This run uses the ASAP7 PDK with modified .lib files. The gates' delay, capacitance and power values were changed, so the results differ from those of the original ASAP7. The other PDK files (.lef, .gds, wire RC) are unchanged.

==> config.mk <==
export PLATFORM = asap7
export DESIGN_NAME = ram_arbiter
export DESIGN_NICKNAME = d
export VERILOG_FILES = /design/src/rtl/ram_arbiter.sv
export SDC_FILE = /design/constraint.sdc
export NUM_CORES = 1
export LEC_CHECK = 0
export BC_NLDM_LIB_FILES = /design/modified/asap7sc7p5t_AO_RVT_FF_nldm_211120.lib /design/modified/asap7sc7p5t_INVBUF_RVT_FF_nldm_220122.lib /design/modified/asap7sc7p5t_OA_RVT_FF_nldm_211120.lib /design/modified/asap7sc7p5t_SIMPLE_RVT_FF_nldm_211120.lib /design/modified/asap7sc7p5t_SEQ_RVT_FF_nldm_220123.lib
export CORE_MARGIN = 1
export CORE_UTILIZATION = 50
export CORNER = BC
export DETAILED_ROUTE_END_ITERATION = 10
export DONT_BUFFER_PORTS = 1
export GPL_ROUTABILITY_DRIVEN = 1
export HOLD_SLACK_MARGIN = 10.0
export PLACE_DENSITY = 0.75
export SLEW_MARGIN = 5
export SYNTH_ARGS = -nofsm -noshare
export SYNTH_HDL_FRONTEND = slang
export SYNTH_SLANG_ARGS = --single-unit
==> constraint.sdc <==
# times in ps, capacitances in fF
create_clock -name clk -period 290 [get_ports clk]
set_clock_uncertainty 10 [all_clocks]
set_input_delay 14.5 -clock clk [delete_from_list [all_inputs] [get_ports clk]]
set_output_delay 14.5 -clock clk [all_outputs]
set_load 5 [all_outputs]
==> src/rtl/ram_arbiter.sv <==
// ram_arbiter: shares one single-port synchronous RAM between two requesters.
// Port 0 is the CPU and port 1 is the boot loader / DMA. The arbiter grants at most one
// access per clock, alternates between the ports when both request, and lets a port lock
// ownership across an atomic sequence of accesses.
//
// Ports:
//   clk, rst          clock; synchronous active-high reset
//   reqN, weN, lockN  request, write enable and lock-hold for port N
//   addrN, wdataN     address and write data for port N
//   gntN              combinational grant (access taken at this rising edge)
//   rvalidN           registered; rdata holds port N's read result this cycle
//   rdata             shared read data, wired straight from ram_dout
//   owner_locked      registered; a lock is currently held
//   ram_addr/din/we   RAM drive pins
//   ram_dout          RAM read data
module ram_arbiter #(
    parameter int unsigned addr_width = 8,
    parameter int unsigned data_width = 8
) (
    input  logic                  clk,
    input  logic                  rst,
    input  logic                  req0,
    input  logic                  req1,
    input  logic                  we0,
    input  logic                  we1,
    input  logic                  lock0,
    input  logic                  lock1,
    input  logic [addr_width-1:0] addr0,
    input  logic [addr_width-1:0] addr1,
    input  logic [data_width-1:0] wdata0,
    input  logic [data_width-1:0] wdata1,
    output logic                  gnt0,
    output logic                  gnt1,
    output logic                  rvalid0,
    output logic                  rvalid1,
    output logic [data_width-1:0] rdata,
    output logic                  owner_locked,
    output logic [addr_width-1:0] ram_addr,
    output logic [data_width-1:0] ram_din,
    output logic                  ram_we,
    input  logic [data_width-1:0] ram_dout
);

    logic last_q;     // last granted port
    logic lk_q;       // lock held
    logic lk_port_q;  // port holding the lock
    logic rv0_q;
    logic rv1_q;

    // Grant decision
    always_comb begin
        gnt0 = 1'b0;
        gnt1 = 1'b0;
        if (!rst) begin
            if (lk_q) begin
                // Only the owner may be granted; the other port is shut out.
                if (lk_port_q) begin
                    gnt1 = req1;
                end else begin
                    gnt0 = req0;
                end
            end else if (req0 && req1) begin
                // Round-robin: the port not served last wins the tie.
                if (last_q) begin
                    gnt0 = 1'b1;
                end else begin
                    gnt1 = 1'b1;
                end
            end else begin
                gnt0 = req0;
                gnt1 = req1;
            end
        end
    end

    // RAM drive; port 0 signals are presented when nothing is granted.
    always_comb begin
        if (gnt1) begin
            ram_addr = addr1;
            ram_din  = wdata1;
            ram_we   = we1;
        end else begin
            ram_addr = addr0;
            ram_din  = wdata0;
            ram_we   = we0 & gnt0;
        end
    end

    always_ff @(posedge clk) begin
        if (rst) begin
            last_q    <= 1'b1;
            lk_q      <= 1'b0;
            lk_port_q <= 1'b0;
            rv0_q     <= 1'b0;
            rv1_q     <= 1'b0;
        end else begin
            rv0_q <= gnt0 & ~we0;
            rv1_q <= gnt1 & ~we1;
            // With no grant the lock state is kept, so an owner may idle while locked.
            if (gnt0) begin
                last_q <= 1'b0;
                lk_q   <= lock0;
                if (lock0) begin
                    lk_port_q <= 1'b0;
                end
            end else if (gnt1) begin
                last_q <= 1'b1;
                lk_q   <= lock1;
                if (lock1) begin
                    lk_port_q <= 1'b1;
                end
            end
        end
    end

    assign rvalid0      = rv0_q;
    assign rvalid1      = rv1_q;
    assign owner_locked = lk_q;
    assign rdata        = ram_dout;

endmodule

==> asap7_excerpts/config.mk <==
# From asap7/config.mk (excerpt)
# The design's config.mk overrides what is set with ?=.
export DONT_USE_CELLS          = *x1p*_ASAP7* *xp*_ASAP7*
export DONT_USE_CELLS          += SDF* ICG*
export PLACE_DENSITY ?= 0.60
export MIN_ROUTING_LAYER       ?= M2
export MIN_CLK_ROUTING_LAYER   ?= M4
export MAX_ROUTING_LAYER       ?= M7
==> asap7_excerpts/tech.lef <==
# From asap7/lef/asap7_tech_1x_201209.lef (excerpt)
LAYER M2
  TYPE ROUTING ;
  DIRECTION HORIZONTAL ;
  WIDTH 0.018 ;
  PITCH 0.045 0.036 ;
END M2
LAYER M3
  TYPE ROUTING ;
  DIRECTION VERTICAL ;
  PITCH 0.036 ;
  WIDTH 0.018 ;
END M3
LAYER M4
  TYPE ROUTING ;
  DIRECTION HORIZONTAL ;
  PITCH 0.048 ;
  WIDTH 0.024 ;
END M4
LAYER M5
  TYPE ROUTING ;
  DIRECTION VERTICAL ;
  PITCH 0.048 ;
  WIDTH 0.024 ;
END M5
LAYER M6
  TYPE ROUTING ;
  DIRECTION HORIZONTAL ;
  PITCH 0.064 ;
  WIDTH 0.032 ;
END M6
LAYER M7
  TYPE ROUTING ;
  DIRECTION VERTICAL ;
  PITCH 0.064 ;
  WIDTH 0.032 ;
  TYPE ROUTING ;
  DIRECTION VERTICAL ;
END M7
# From asap7/lef/asap7sc7p5t_28_R_1x_220121a.lef (excerpt)
SITE asap7sc7p5t
  CLASS CORE ;
  SIZE 0.054 BY 0.270 ;
END asap7sc7p5t
==> asap7_excerpts/setRC.tcl <==
# From asap7/setRC.tcl (excerpt)
# kohm/um and fF/um, for estimates until the routed wires are extracted.
set_layer_rc -layer M2 -resistance 4.62311E-02 -capacitance 1.84542E-01
set_layer_rc -layer M3 -resistance 3.63251E-02 -capacitance 1.53955E-01
set_layer_rc -layer M4 -resistance 2.03083E-02 -capacitance 1.89434E-01
set_layer_rc -layer M5 -resistance 1.93005E-02 -capacitance 1.71593E-01
set_layer_rc -layer M6 -resistance 1.18619E-02 -capacitance 1.76146E-01
set_layer_rc -layer M7 -resistance 1.25311E-02 -capacitance 1.47030E-01
set_wire_rc -signal -resistance 3.23151E-02 -capacitance 1.73323E-01
set_wire_rc -clock -resistance 5.13971E-02 -capacitance 1.44549E-01
==> asap7_excerpts/modified/cells.lib <==
/* modified .lib (not the original values) */
/* An excerpt, not the whole library; the values are the modified ones that the flow read. It holds,
   for a selection of cell families, the type with the most total area after synthesis of run 1.
   Some cells of the worst setup path after layout of run 1 are included. Delay tables are given for
   some arcs of that path, cut to the rows and columns near its slews and loads. Of an arc's
   conditions, only those that set its delay on the path are kept. Further tables are examples, with
   their first few index points only. Units and nominal conditions, the same in each file, are given
   once. Other cells, attributes and tables are omitted. */
/* /design/modified/asap7sc7p5t_AO_RVT_FF_nldm_211120.lib (modified) */
library (asap7sc7p5t_AO_RVT_FF_nldm_211120) {
  delay_model : table_lookup;
  capacitive_load_unit (1,ff);
  leakage_power_unit : "1pW";
  time_unit : "1ps";
  voltage_unit : "1V";
  nom_voltage : 0.77;
  lu_table_template (delay_template_7x7_x1) {
    variable_1 : input_net_transition;
    variable_2 : total_output_net_capacitance;
  }
  power_lut_template (power_template_7x7_x1) {
    variable_1 : input_transition_time;
    variable_2 : total_output_net_capacitance;
  }
  cell (AO21x2_ASAP7_75t_R) {
    area : 0.10206;
    leakage_power () {
      value : 99.0562;
    }
    pin (Y) {
      direction : output;
      function : "(A1 * A2) + (B)";
      timing () {
        related_pin : "A1";
        timing_sense : positive_unate;
        timing_type : combinational;
        cell_rise (delay_template_7x7_x1) {
          index_1 ("5, 10");
          index_2 ("1.44, 2.88, 5.76");
          values ( \
            "13.6325, 15.9358, 19.9042", \
            "14.4756, 16.7785, 20.7416" \
          );
        }
      }
      internal_power () {
        related_pin : "B";
        when : "(!A1 * !A2)";
        rise_power (power_template_7x7_x1) {
          index_1 ("5, 10, 20");
          index_2 ("1.44, 2.88, 5.76");
          values ( \
            "0.258194, 0.271121, 0.284755", \
            "0.245114, 0.25505, 0.270556", \
            "0.247178, 0.250503, 0.266771" \
          );
        }
      }
    }
    pin (A1) {
      direction : input;
      capacitance : 0.836507;
    }
    pin (A2) {
      direction : input;
      capacitance : 0.858003;
    }
    pin (B) {
      direction : input;
      capacitance : 0.858345;
    }
  }
}
/* /design/modified/asap7sc7p5t_INVBUF_RVT_FF_nldm_220122.lib (modified) */
library (asap7sc7p5t_INVBUF_RVT_FF_nldm_211120) {
  lu_table_template (delay_template_7x7_x1) {
    variable_1 : input_net_transition;
    variable_2 : total_output_net_capacitance;
  }
  cell (BUFx2_ASAP7_75t_R) {
    area : 0.0729;
    leakage_power () {
      value : 51.3174;
    }
    pin (Y) {
      direction : output;
      function : "A";
    }
    pin (A) {
      direction : input;
      capacitance : 0.530879;
    }
  }
  cell (BUFx3_ASAP7_75t_R) {
    area : 0.08748;
    pin (Y) {
      direction : output;
      function : "A";
      timing () {
        related_pin : "A";
        timing_sense : positive_unate;
        timing_type : combinational;
        cell_fall (delay_template_7x7_x1) {
          index_1 ("40, 80, 160");
          index_2 ("2.88, 5.76, 11.52");
          values ( \
            "29.4557, 33.0563, 39.2883", \
            "37.8441, 41.6497, 48.0278", \
            "49.3334, 53.5263, 60.2546" \
          );
        }
      }
    }
    pin (A) {
      direction : input;
      capacitance : 0.638032;
    }
  }
  cell (INVx1_ASAP7_75t_R) {
    area : 0.04374;
    leakage_power () {
      value : 20.222;
    }
    pin (Y) {
      direction : output;
      function : "!A";
      timing () {
        related_pin : "A";
        timing_sense : negative_unate;
        timing_type : combinational;
        cell_rise (delay_template_7x7_x1) {
          index_1 ("5, 10");
          index_2 ("0.72, 1.44");
          values ( \
            "3.91253, 5.40021", \
            "5.02593, 6.66703" \
          );
        }
      }
    }
    pin (A) {
      direction : input;
      capacitance : 0.772599;
    }
  }
}
/* /design/modified/asap7sc7p5t_OA_RVT_FF_nldm_211120.lib (modified) */
library (asap7sc7p5t_OA_RVT_FF_nldm_211120) {
  lu_table_template (delay_template_7x7_x1) {
    variable_1 : input_net_transition;
    variable_2 : total_output_net_capacitance;
  }
  power_lut_template (power_template_7x7_x1) {
    variable_1 : input_transition_time;
    variable_2 : total_output_net_capacitance;
  }
  cell (OA21x2_ASAP7_75t_R) {
    area : 0.10206;
    leakage_power () {
      value : 85.243;
    }
    pin (Y) {
      direction : output;
      function : "(A1 * B) + (A2 * B)";
      internal_power () {
        related_pin : "B";
        when : "(!A1 * A2)";
        rise_power (power_template_7x7_x1) {
          index_1 ("5, 10, 20");
          index_2 ("1.44, 2.88");
          values ( \
            "0.294063, 0.307672", \
            "0.286072, 0.298778", \
            "0.279631, 0.288723" \
          );
        }
      }
    }
    pin (A1) {
      direction : input;
      capacitance : 0.772946;
    }
    pin (A2) {
      direction : input;
      capacitance : 0.810612;
    }
    pin (B) {
      direction : input;
      capacitance : 0.795401;
    }
  }
  cell (OAI22x1_ASAP7_75t_R) {
    area : 0.1458;
    pin (Y) {
      direction : output;
      function : "(!A1 * !A2) + (!B1 * !B2)";
      timing () {
        related_pin : "B1";
        timing_sense : negative_unate;
        timing_type : combinational;
        when : "(A1 * A2 * !B2)";
        cell_rise (delay_template_7x7_x1) {
          index_1 ("5, 10, 20");
          index_2 ("5.76, 11.52, 23.04, 46.08");
          values ( \
            "22.0105, 36.6441, 65.8861, 124.342", \
            "23.193, 37.9026, 67.1224, 125.562", \
            "25.6283, 40.3101, 69.5932, 128.066" \
          );
        }
      }
    }
    pin (A1) {
      direction : input;
      capacitance : 1.49705;
    }
    pin (A2) {
      direction : input;
      capacitance : 1.66899;
    }
    pin (B1) {
      direction : input;
      capacitance : 1.38049;
    }
    pin (B2) {
      direction : input;
      capacitance : 1.56157;
    }
  }
}
/* /design/modified/asap7sc7p5t_SIMPLE_RVT_FF_nldm_211120.lib (modified) */
library (asap7sc7p5t_SIMPLE_RVT_FF_nldm_250407) {
  lu_table_template (delay_template_7x7) {
    variable_1 : input_net_transition;
    variable_2 : total_output_net_capacitance;
  }
  cell (AND3x1_ASAP7_75t_R) {
    area : 0.08748;
    cell_leakage_power : 41.2687;
    leakage_power () {
      value : 41.2687;
    }
    pin (Y) {
      direction : output;
      function : "(A * B * C)";
      timing () {
        related_pin : "A";
        timing_sense : positive_unate;
        timing_type : combinational;
        cell_rise (delay_template_7x7) {
          index_1 ("5, 10");
          index_2 ("0.72, 1.44");
          values ( \
            "14.2706, 16.59", \
            "15.4083, 17.7147" \
          );
        }
      }
    }
    pin (A) {
      direction : input;
      capacitance : 0.659855;
    }
    pin (B) {
      direction : input;
      capacitance : 0.618571;
    }
    pin (C) {
      direction : input;
      capacitance : 0.651871;
    }
  }
  cell (NAND2x2_ASAP7_75t_R) {
    area : 0.1458;
    cell_leakage_power : 162.112;
    leakage_power () {
      value : 162.112;
    }
    pin (Y) {
      direction : output;
      function : "(!A) + (!B)";
      timing () {
        related_pin : "A";
        timing_sense : negative_unate;
        timing_type : combinational;
        cell_fall (delay_template_7x7) {
          index_1 ("40, 80, 160");
          index_2 ("1.44, 2.88");
          values ( \
            "9.28696, 11.8909", \
            "10.3187, 13.8407", \
            "9.96384, 14.8993" \
          );
        }
      }
    }
    pin (A) {
      direction : input;
      capacitance : 2.09909;
    }
    pin (B) {
      direction : input;
      capacitance : 2.22176;
    }
  }
  cell (NOR2x1_ASAP7_75t_R) {
    area : 0.08748;
    cell_leakage_power : 30.2761;
    leakage_power () {
      value : 30.2761;
    }
    pin (Y) {
      direction : output;
      function : "(!A * !B)";
    }
    pin (A) {
      direction : input;
      capacitance : 1.44896;
    }
    pin (B) {
      direction : input;
      capacitance : 1.46857;
    }
  }
  cell (NOR2x2_ASAP7_75t_R) {
    area : 0.1458;
    pin (Y) {
      direction : output;
      function : "(!A * !B)";
      timing () {
        related_pin : "B";
        timing_sense : negative_unate;
        timing_type : combinational;
        cell_fall (delay_template_7x7) {
          index_1 ("80, 160, 320");
          index_2 ("11.52, 23.04");
          values ( \
            "35.8637, 52.4888", \
            "46.8161, 68.6798", \
            "61.1301, 90.2196" \
          );
        }
      }
    }
    pin (A) {
      direction : input;
      capacitance : 2.80405;
    }
    pin (B) {
      direction : input;
      capacitance : 2.96135;
    }
  }
  cell (OR3x4_ASAP7_75t_R) {
    area : 0.13122;
    cell_leakage_power : 185.901;
    leakage_power () {
      value : 185.901;
    }
    pin (Y) {
      direction : output;
      function : "(A) + (B) + (C)";
      timing () {
        related_pin : "A";
        timing_sense : positive_unate;
        timing_type : combinational;
        cell_rise (delay_template_7x7) {
          index_1 ("5, 10, 20");
          index_2 ("2.88, 5.76, 11.52");
          values ( \
            "13.5602, 15.7998, 19.6787", \
            "14.9931, 17.2307, 21.1065", \
            "17.7071, 19.9325, 23.8006" \
          );
        }
      }
    }
    pin (A) {
      direction : input;
      capacitance : 0.67408;
    }
    pin (B) {
      direction : input;
      capacitance : 0.631709;
    }
    pin (C) {
      direction : input;
      capacitance : 0.661542;
    }
  }
}
/* /design/modified/asap7sc7p5t_SEQ_RVT_FF_nldm_220123.lib (modified) */
library (asap7sc7p5t_SEQ_RVT_FF_nldm_220123) {
  lu_table_template (delay_template_7x7) {
    variable_1 : input_net_transition;
    variable_2 : total_output_net_capacitance;
  }
  power_lut_template (passive_power_template_7x1) {
    variable_1 : input_transition_time;
  }
  cell (DFFHQNx1_ASAP7_75t_R) {
    area : 0.2916;
    leakage_power () {
      value : 96.4467;
    }
    pin (QN) {
      direction : output;
      function : "IQN";
      timing () {
        related_pin : "CLK";
        timing_sense : non_unate;
        timing_type : rising_edge;
        cell_rise (delay_template_7x7) {
          index_1 ("10, 20, 40");
          index_2 ("5.76, 11.52");
          values ( \
            "43.0995, 56.0364", \
            "45.1889, 58.1141", \
            "48.1931, 61.1181" \
          );
        }
      }
    }
    pin (CLK) {
      direction : input;
      capacitance : 0.699493;
      internal_power () {
        when : "(!D * !QN)";
        fall_power (passive_power_template_7x1) {
          index_1 ("5, 10");
          values ( \
            "0.854027, 0.847134" \
          );
        }
      }
    }
    pin (D) {
      direction : input;
      capacitance : 0.832609;
    }
    ff (IQN,IQNN) {
      clocked_on : "CLK";
      next_state : "!D";
    }
  }
}
The following results are with the modified .lib, not the original.
; ---- Cells and area after synthesis of run 1, for the excerpt's cell types
[synth_cells_by_type]
columns = cell, n, total_area_um2
row1 = OA21x2, 16, 1.633
row2 = DFFHQNx1, 5, 1.458
row3 = AO21x2, 8, 0.816
row4 = BUFx2, 9, 0.656
row5 = INVx1, 10, 0.437
row6 = NAND2x2, 2, 0.292
row7 = AND3x1, 2, 0.175
row8 = NOR2x1, 2, 0.175
row9 = NOR2x2, 1, 0.146
row10 = OAI22x1, 1, 0.146
row11 = OR3x4, 1, 0.131
row12 = BUFx3, 1, 0.087
row13 = other types (14), 23, 2.595
row14 = all cells, 81, 8.748

; ---- Slew, load and delay along the final worst setup path of run 1
; Extracted parasitics: loads include the wires, and delays are computed at the effective capacitance, not at the whole load.
[layout_launch]
kind = reg2out
launch_clk_at_ps = 35.4
[layout_path_arcs]
columns = cell, pins, edges, input_wire_delay_ps, input_transition_ps, load_fF, arc_delay_ps
row1 = DFFHQNx1, CLK to QN, rise to rise, 0.0, 13.0, 9.18, 51.1
row2 = NAND2x2, A to Y, rise to fall, 0.5, 51.7, 1.50, 9.7
row3 = OAI22x1, B1 to Y, fall to rise, 0.1, 12.1, 19.87, 57.7
row4 = NOR2x2, B to Y, rise to fall, 4.2, 129.6, 17.44, 51.8
row5 = BUFx3, A to Y, fall to fall, 1.9, 72.6, 5.15, 39.0
[layout_capture]
arrival_ps = 251.9
required_ps = 265.5
path_slack_ps = 13.6

The following results are with the modified .lib, not the original.
==> results of run 1 <==
[registers in the layout, indices dropped and copies added, names as in the netlist]
register      flops
last_q            1
lk_port_q         1
owner_locked      1
rvalid0           1
rvalid1           1
[cell usage after synthesis (2+ instances only)]
cell type and count:
AND3x1 2, NAND2x2 2, INVx1 10, OA21x2 16
BUFx2 9, AO21x2 8, NOR2x1 2, AOI21x1 2
DFFHQNx1 5, AO21x1 9
[layer usage]
metal  vias up  track usage (%)
M6           0                0
M1         282                -
M3          86            12.58
M4          50            7.377
M5           0            6.242
M7           -                0
M2         343            10.77
[worst max-delay path: cells and delay by family (launching register included)]
| kind | cells | cell delay (ps) |
|---|---|---|
| buffers and inverters | 1 | 39 |
| flip-flops | 1 | 51 |
| AO/OA/AOI/OAI | 1 | 58 |
| AND/OR/NAND/NOR | 2 | 61 |
[final cells by class]
| class | count | area, um2 |
|---|---|---|
| Tap cell | 30 | 0.8748 |
| Inverter | 10 | 0.4374 |
| Timing Repair Buffer | 15 | 1.108 |
| Fill cell | 106 | 6.823 |
| Multi-Input combinational cell | 53 | 5.584 |
| Sequential cell | 5 | 1.458 |
| Clock buffer | 4 | 0.3353 |
[final timing paths]
kind                startpoint  slack [ps]      endpoint  cells after the start
hold reg to reg         last_q          53        last_q                      3
setup reg to reg  owner_locked          59       rvalid1                      5
setup / recovery  owner_locked          14          gnt1                      4
hold / removal            req0          14  owner_locked                      5
[what timing repair did]
item                      4_1_cts  5_1_grt
hold buffers                   14        0
setup buffers                   0        0
hold endpoints to repair        5        0
[cells by family after synthesis]
logic type / count (synthesis) / share of synthesized area [%]
compound gates: 40 / 48.00
buf+inv: 23 / 19.50
flops: 5 / 16.67
simple gates: 13 / 15.83
[per-stage QoR]
stage / total power [uW] / instances
2_1_floorplan: 100.1 / 81
3_3_place_gp: 91.48 / 99
3_5_place_dp: 91.97 / 99
4_1_cts: 133.4 / 117
5_1_grt: 136.4 / 117
6_report: 133.0 / 117
[where the power goes]
part           switching [uW]  internal (uW)
Clock                    13.3           24.2
Combinational            35.3           25.4
Sequential               2.22           32.6
==> flow_summary.ini, run 1 <==
[pwr]
ir_drop_v = 0.003711
pwr_density_cell_nw_per_um2 = 13580
p_leak_uw = 0.004034

[die]
dieWidth_um = 6.182
pin_count = 78
start_util_pct = 52.63
coreArea_um2 = 16.62
die_area_um2 = 38.22
chipHeight_um = 6.182
rows = 15

[routing]
highest_layer = M5
vias = 761
wl_per_cell_um = 1.897
wl_m2_um = 53
route.m3.wl_um = 82
dr.pass1.iters = 4
routed_wl_um = 222
drcViolationCount = 0
m4_length_um = 50
drt-vias-per-instance = 6.504
drt-initial-drc-count = 10
ant_nets = 0

[timing]
timing_hold_violations_final = 0
max_freq_ghz = 3.618
setup_viol = 0
relSlewSlack_pct = 59.50
finalCritPeriodShare_pct = 95.30
rsz0062_at_grt = false
worst_hold_slack_ps = 13.97
slew_violations = 0
worst_slew_pin_slew_ps = 129.6
tns_ps = 0
fin_crit_ps = 276.4
layout_setup_ws_ps = 13.63

[critical_path]
startpoint_type = register
slowest_stage = OAI22x1
worst-endpoint-required_ps = 266
slowest_delay_ps = 58
crit_fanout = 19
cp-end-kind = primary output
path_cells = NAND2x2 -> OAI22x1 -> NOR2x2 -> BUFx3
worstPathArrival_ps = 252
critical_path_class = reg2out

[logic_synthesis]
synth_top_area_share_pct = 18.67
ys.flop_type = DFFHQNx1
ys_async_sr_fraction_pct = 0
ys_types = 26
synth_fp_nets = 129
ys_warn_count = 1
synthCells = 81
synth_area_leader_cell = OA21x2
syn_avg_cell_area_um2 = 0.1080
syn_area_um2 = 8.748
yosys-top-cells-area = OA21x2 (19%), DFFHQNx1 (17%), AO21x2 (9.3%), AO21x1 (9.0%), BUFx2 (7.5%)
seq_area_frac_synth_pct = 16.67
ys_seq_elements = 5

[clocking]
htreeDepth = 1
cts-root-buf = BUFx2
cts.sinks = 5
clkSlewWorstSetupHoldPaths_ps = 13
cts_buffer_depth = 2
post_cts_resized = 0
clk_latency_ps = 36
cts_tree = built
cts_buffers = 3

[global_route]
grt_pass1_vias = 811
grt_remaining_overflow = 0
grt_max_degree = 20
grtUsageTotal_pct = 7.314
grt_pass1_wl_um = 332

[finish]
fin_nets = 136
antenna_cells = 0
layout_common_cells = BUFx2 (17), OA21x2 (16), INVx1 (10)
drive_gt1_share_pct = 58.62
area_delta_synth_final_pct = 12.00
design_area_um2 = 9.798
final_common_cell = BUFx2
final_util_pct = 58.95

[place]
routabilityCongestion = 0.5207
place_ws_ps = 54.83
placed_cell_area_um2 = 8.442
dp_hpwl_um = 179.9
port_buffers = 0

[run]
cap_viol_max_count = 0

[hold_path]
min_path_type = in2reg

[outcome]
outcome = complete, no violations
No activity file was read; power rests on OpenSTA's default activity.
==> inputs of run 2 (changes only) <==
PLACE_DENSITY = 0.77   (was 0.75)
clock period = 240 ps   (was 290 ps; I/O delays follow)
The following results are with the modified .lib, not the original.
==> run 2 against run 1 <==
Register-to-register slack worse by 35 ps. Global-route usage about the same. Die area unchanged. Via count up 8.3%. Hold slack worse by 1.6 ps.
==> flow_summary.ini, run 2 (same netlist as run 1, synthesis figures left out) <==
[critical_path]
r2r_slack_ps = 24
startpoint_type = register
worst-endpoint-required_ps = 218
worstPathArrival_ps = 205
critical_path_class = reg2out
reg2reg_to = owner_locked
startpoint = owner_locked
crit_fanout = 7
worstReg2RegStart = owner_locked
cp-end-kind = primary output
rr_worst_depth = 7

[clocking]
htreeDepth = 1
cts-root-buf = BUFx2
clk_latency_ps = 35
clkSlewWorstSetupHoldPaths_ps = 13
post_cts_resized = 0
cts_buffers = 3
cts_tree = built
cts.sinks = 5
cts_buffer_depth = 2

[place]
port_buffers = 0
dp_hpwl_um = 176
place_ws_ps = 32.53
routabilityCongestion = 0.5243
placed_cell_area_um2 = 8.500

[run]
cap_viol_max_count = 0

[routing]
ant_nets = 0
drt-vias-per-instance = 6.699
drcViolationCount = 0
wl_per_cell_um = 1.943
routed_wl_um = 239
drt-initial-drc-count = 38
dr.pass1.iters = 2
vias = 824

[finish]
area_delta_synth_final_pct = 18.17
final_util_pct = 62.19
design_area_um2 = 10.34
layout_common_cells = BUFx2 (20), OA21x2 (16), INVx1 (10)
fin_nets = 142
drive_gt1_share_pct = 60.22
antenna_cells = 0
final_common_cell = BUFx2

[die]
die_area_um2 = 38.22
rows = 15
coreArea_um2 = 16.62
pin_count = 78
chipHeight_um = 6.182
dieWidth_um = 6.182
start_util_pct = 52.63

[pwr]
p_clk_share_pct = 26.7
p_switching_uw = 62.73
switching_share_pct = 37.73
power_frac_comb_pct = 48.0
pwr_density_cell_nw_per_um2 = 16090
ir_drop_v = 0.002985
power_frac_seq_pct = 25.3
p_leak_uw = 0.004265
internal-power_uw = 103.5

[timing]
setup_viol = 0
rsz0062_at_grt = false
timing_hold_violations_final = 0
fin_crit_ps = 226.6
worst_hold_slack_ps = 12.37
relSlewSlack_pct = 76.33
worst_slew_pin_slew_ps = 75.75
finalCritPeriodShare_pct = 94.43
tns_ps = 0
slew_violations = 0
max_freq_ghz = 4.412
layout_setup_ws_ps = 13.36

[global_route]
grt_pass1_vias = 794
grt_pass1_wl_um = 329
grt_max_degree = 21
grtUsageTotal_pct = 7.273
grt_remaining_overflow = 0

[hold_path]
hold_end = owner_locked
hold_depth = 5
min_path_type = in2reg
hold_path.startpoint = req0

[outcome]
outcome = complete, no violations
## run 2: how the worst max path moves through the flow
stage                     slack (ps)           to  cells after the start
final                             13  ram_addr[7]                      5
after global routing               8  ram_addr[7]                      5
after CTS                         15  ram_addr[7]                      5
after detailed placement          33       ram_we                      4
after global placement            36       ram_we                      4
after floorplan                   45  ram_addr[0]                      6
## run 2: critical path, cell delays in order (launching register included)
cell	delay (ps)
DFFHQNx1	50
NAND2x2	19
OAI22x1	22
BUFx3	33
OA21x2	19
AO21x1	25
## run 2: what timing repair did
action                     CTS  global route
setup buffers                2             0
hold buffers                17             0
setup endpoints to repair   17             0
hold endpoints to repair     5             0
## run 2: area by class of cell
class | count | area, um2
Clock buffer | 4 | 0.3353
Fill cell | 94 | 6.284
Inverter | 10 | 0.4374
Multi-Input combinational cell | 54 | 5.672
Sequential cell | 5 | 1.458
Tap cell | 30 | 0.8748
Timing Repair Buffer | 20 | 1.560
## run 2: metrics by stage
stage                     power, uW  std cells
after floorplan               121.0         81
after global placement        112.3         99
after detailed placement      112.8         99
after CTS                     166.6        123
after global routing          169.9        123
final                         166.3        123
## run 2: power by group through the flow
stage | Sequential (uW) | Clock [uW] | Combinational [uW]
6_report | 42.1 | 44.4 | 79.8
5_1_grt | 42.1 | 46.0 | 81.7
4_1_cts | 42.0 | 44.8 | 79.8
3_5_place_dp | 43.2 | 0 | 69.6
3_3_place_gp | 43.1 | 0 | 69.2
2_1_floorplan | 41.8 | 0 | 79.1
## run 2: routing by layer
| metal | GRT usage (%) | part of all wire, % | routed length [um] | vias to the layer above |
|---|---|---|---|---|
| M1 | - | - | - | 295 |
| M2 | 10.88 | 25 | 60 | 390 |
| M3 | 12.58 | 38 | 92 | 92 |
| M4 | 8.314 | 22 | 53 | 45 |
| M5 | 4.802 | 13 | 32 | 2 |
| M6 | 0.1832 | 0 | 0 | 0 |
| M7 | 0 | 0 | 0 | - |
==> inputs of run 3 (changes only) <==
PLACE_DENSITY = 0.7   (was 0.77)
The following results are with the modified .lib, not the original.
==> run 3 against run 2 <==
Fmax fell by 2.8%. Non-clock buffer count down 2. Sequential cell count unchanged. Die area is the same. Register-to-register slack worse by 8 ps. Hold slack improved by 1.6 ps. Routed wire length down 8.4%. Sequential power is essentially flat. Cell count shrank 2.4%. Clock-buffer cell count unchanged. Critical path depth unchanged. Critical path type unchanged. Largest cell class unchanged. Largest power group unchanged.
==> flow_summary.ini, run 3 (same netlist as run 1, synthesis figures left out) <==
[global_route]
grt_max_degree = 20
grt_pass1_vias = 823
grt_pass1_wl_um = 318
grtUsageTotal_pct = 6.780
grt_remaining_overflow = 0

[pwr]
ir_drop_v = 0.003239
pwr_density_cell_nw_per_um2 = 16090
p_leak_uw = 0.004168
p_total_uw = 161.9

[die]
coreArea_um2 = 16.62
die_area_um2 = 38.22
pin_count = 78
dieWidth_um = 6.182
start_util_pct = 52.63
chipHeight_um = 6.182
rows = 15

[finish]
nFillCells = 113
final_util_pct = 60.53
area_delta_synth_final_pct = 15.00
fin_nets = 139
fin_cells = 120
seq_area_um2 = 1.473
multi_input_area_um2 = 5.584
drive_gt1_share_pct = 61.11
final_common_cell = BUFx2
layout_common_cells = BUFx2 (20), OA21x2 (16), INVx1 (10)
antenna_cells = 0

[place]
dp_hpwl_um = 180.6
routabilityCongestion = 0.5065
placed_cells = 99
port_buffers = 0

[critical_path]
cp-end-kind = primary output
crit_fanout = 14
worstPathArrival_ps = 211
worstReg2RegStart = owner_locked
crit_end = ram_addr[6]
rr_worst_depth = 7
r2r_slack_ps = 17
reg2reg_to = lk_port_q
critical_path_class = reg2out
startpoint = owner_locked
worst-endpoint-required_ps = 218
startpoint_type = register

[clocking]
postCtsSetupBuffers = 0
cts_tree = built
cts-root-buf = BUFx2
cts_buffer_depth = 2
clk_latency_ps = 35
htreeDepth = 1
cts.sinks = 5
cts_buffers = 3
clkSlewWorstSetupHoldPaths_ps = 13

[timing]
finalCritPeriodShare_pct = 97.14
max_freq_ghz = 4.289
worst_hold_slack_ps = 13.99
tns_ps = 0
slew_violations = 0
rsz0062_at_grt = false
setup_viol = 0
relSlewSlack_pct = 76.94
timing_hold_violations_final = 0
fin_crit_ps = 233.1
worst_slew_pin_slew_ps = 73.80

[routing]
drcViolationCount = 0
wl_m2_um = 53
route.m3.wl_um = 86
dr.pass1.iters = 2
drt-vias-per-instance = 6.325
vias = 759
ant_nets = 0
routed_wl_um = 219
m4_length_um = 46
wl_per_cell_um = 1.825
drt-initial-drc-count = 21

[hold_path]
min_path_type = in2reg
hold_path.startpoint = req1

[run]
cap_viol_max_count = 0

[outcome]
outcome = complete, no violations
==> run 3: cell count changes in the layout (fill, tap and decap cells not counted), sizes merged <==
cell	before	now
BUF	24	22
NOR2	4	3
==> run 3: per-stage QoR <==
| stage | area (um2) | setup slack [ps] |
|---|---|---|
| global route | 10.06 | 2.055 |
| detailed placement | 8.442 | 37.51 |
| global placement | 8.442 | 39.31 |
| finish | 10.06 | 6.862 |
| floorplan | 8.748 | 45.39 |
| CTS | 10.05 | 3.432 |
==> run 3: how the worst min path moves through the flow <==
| stage | end | depth (start not counted) | slack [ps] |
|---|---|---|---|
| floorplan | rvalid0 | 1 | 0.3 |
| global placement | owner_locked | 1 | -0.9 |
| detailed placement | owner_locked | 1 | -0.8 |
| CTS | owner_locked | 5 | 13 |
| global route | rdata[1] | 0 | 14 |
| finish | last_q | 4 | 14 |
==> run 3: critical path, cell delays in order, from the launching register on <==
cell and delay, ps:
DFFHQNx2 47, NAND2x2 16, OAI22x1 24, BUFx4f 37
OA21x2 22, AO21x1 25
==> run 3: area by class of cell <==
| type | count | area share, % |
|---|---|---|
| inverters | 10 | 4.348 |
| flip-flops and latches | 5 | 14.64 |
| well taps | 30 | 8.696 |
| multi-input cells | 53 | 55.51 |
| clock buffers | 4 | 3.333 |
| repair buffers | 18 | 13.48 |
==> run 3: where the power goes <==
group	internal (uW)	total, uW	switching [uW]
logic	32.2	75.2	43.0
registers	39.5	42.3	2.72
clock network	29.2	44.4	15.2
total	101	162	61.0
==> run 3: repair_timing <==
item	CTS	global route
endpoints found under the hold margin	5	0
gates resized for setup	1	1
hold buffers	17	0
endpoints found under the setup margin	2	14
==> run 3: metal layers <==
metal / vias up / GRT usage, % / share of wire, %
M7: - / 0 / 0
M6: 0 / 0 / 0
M5: 0 / 4.922 / 15
M4: 53 / 6.440 / 21
M3: 79 / 13.65 / 39
M2: 339 / 8.746 / 24
M1: 288 / - / -
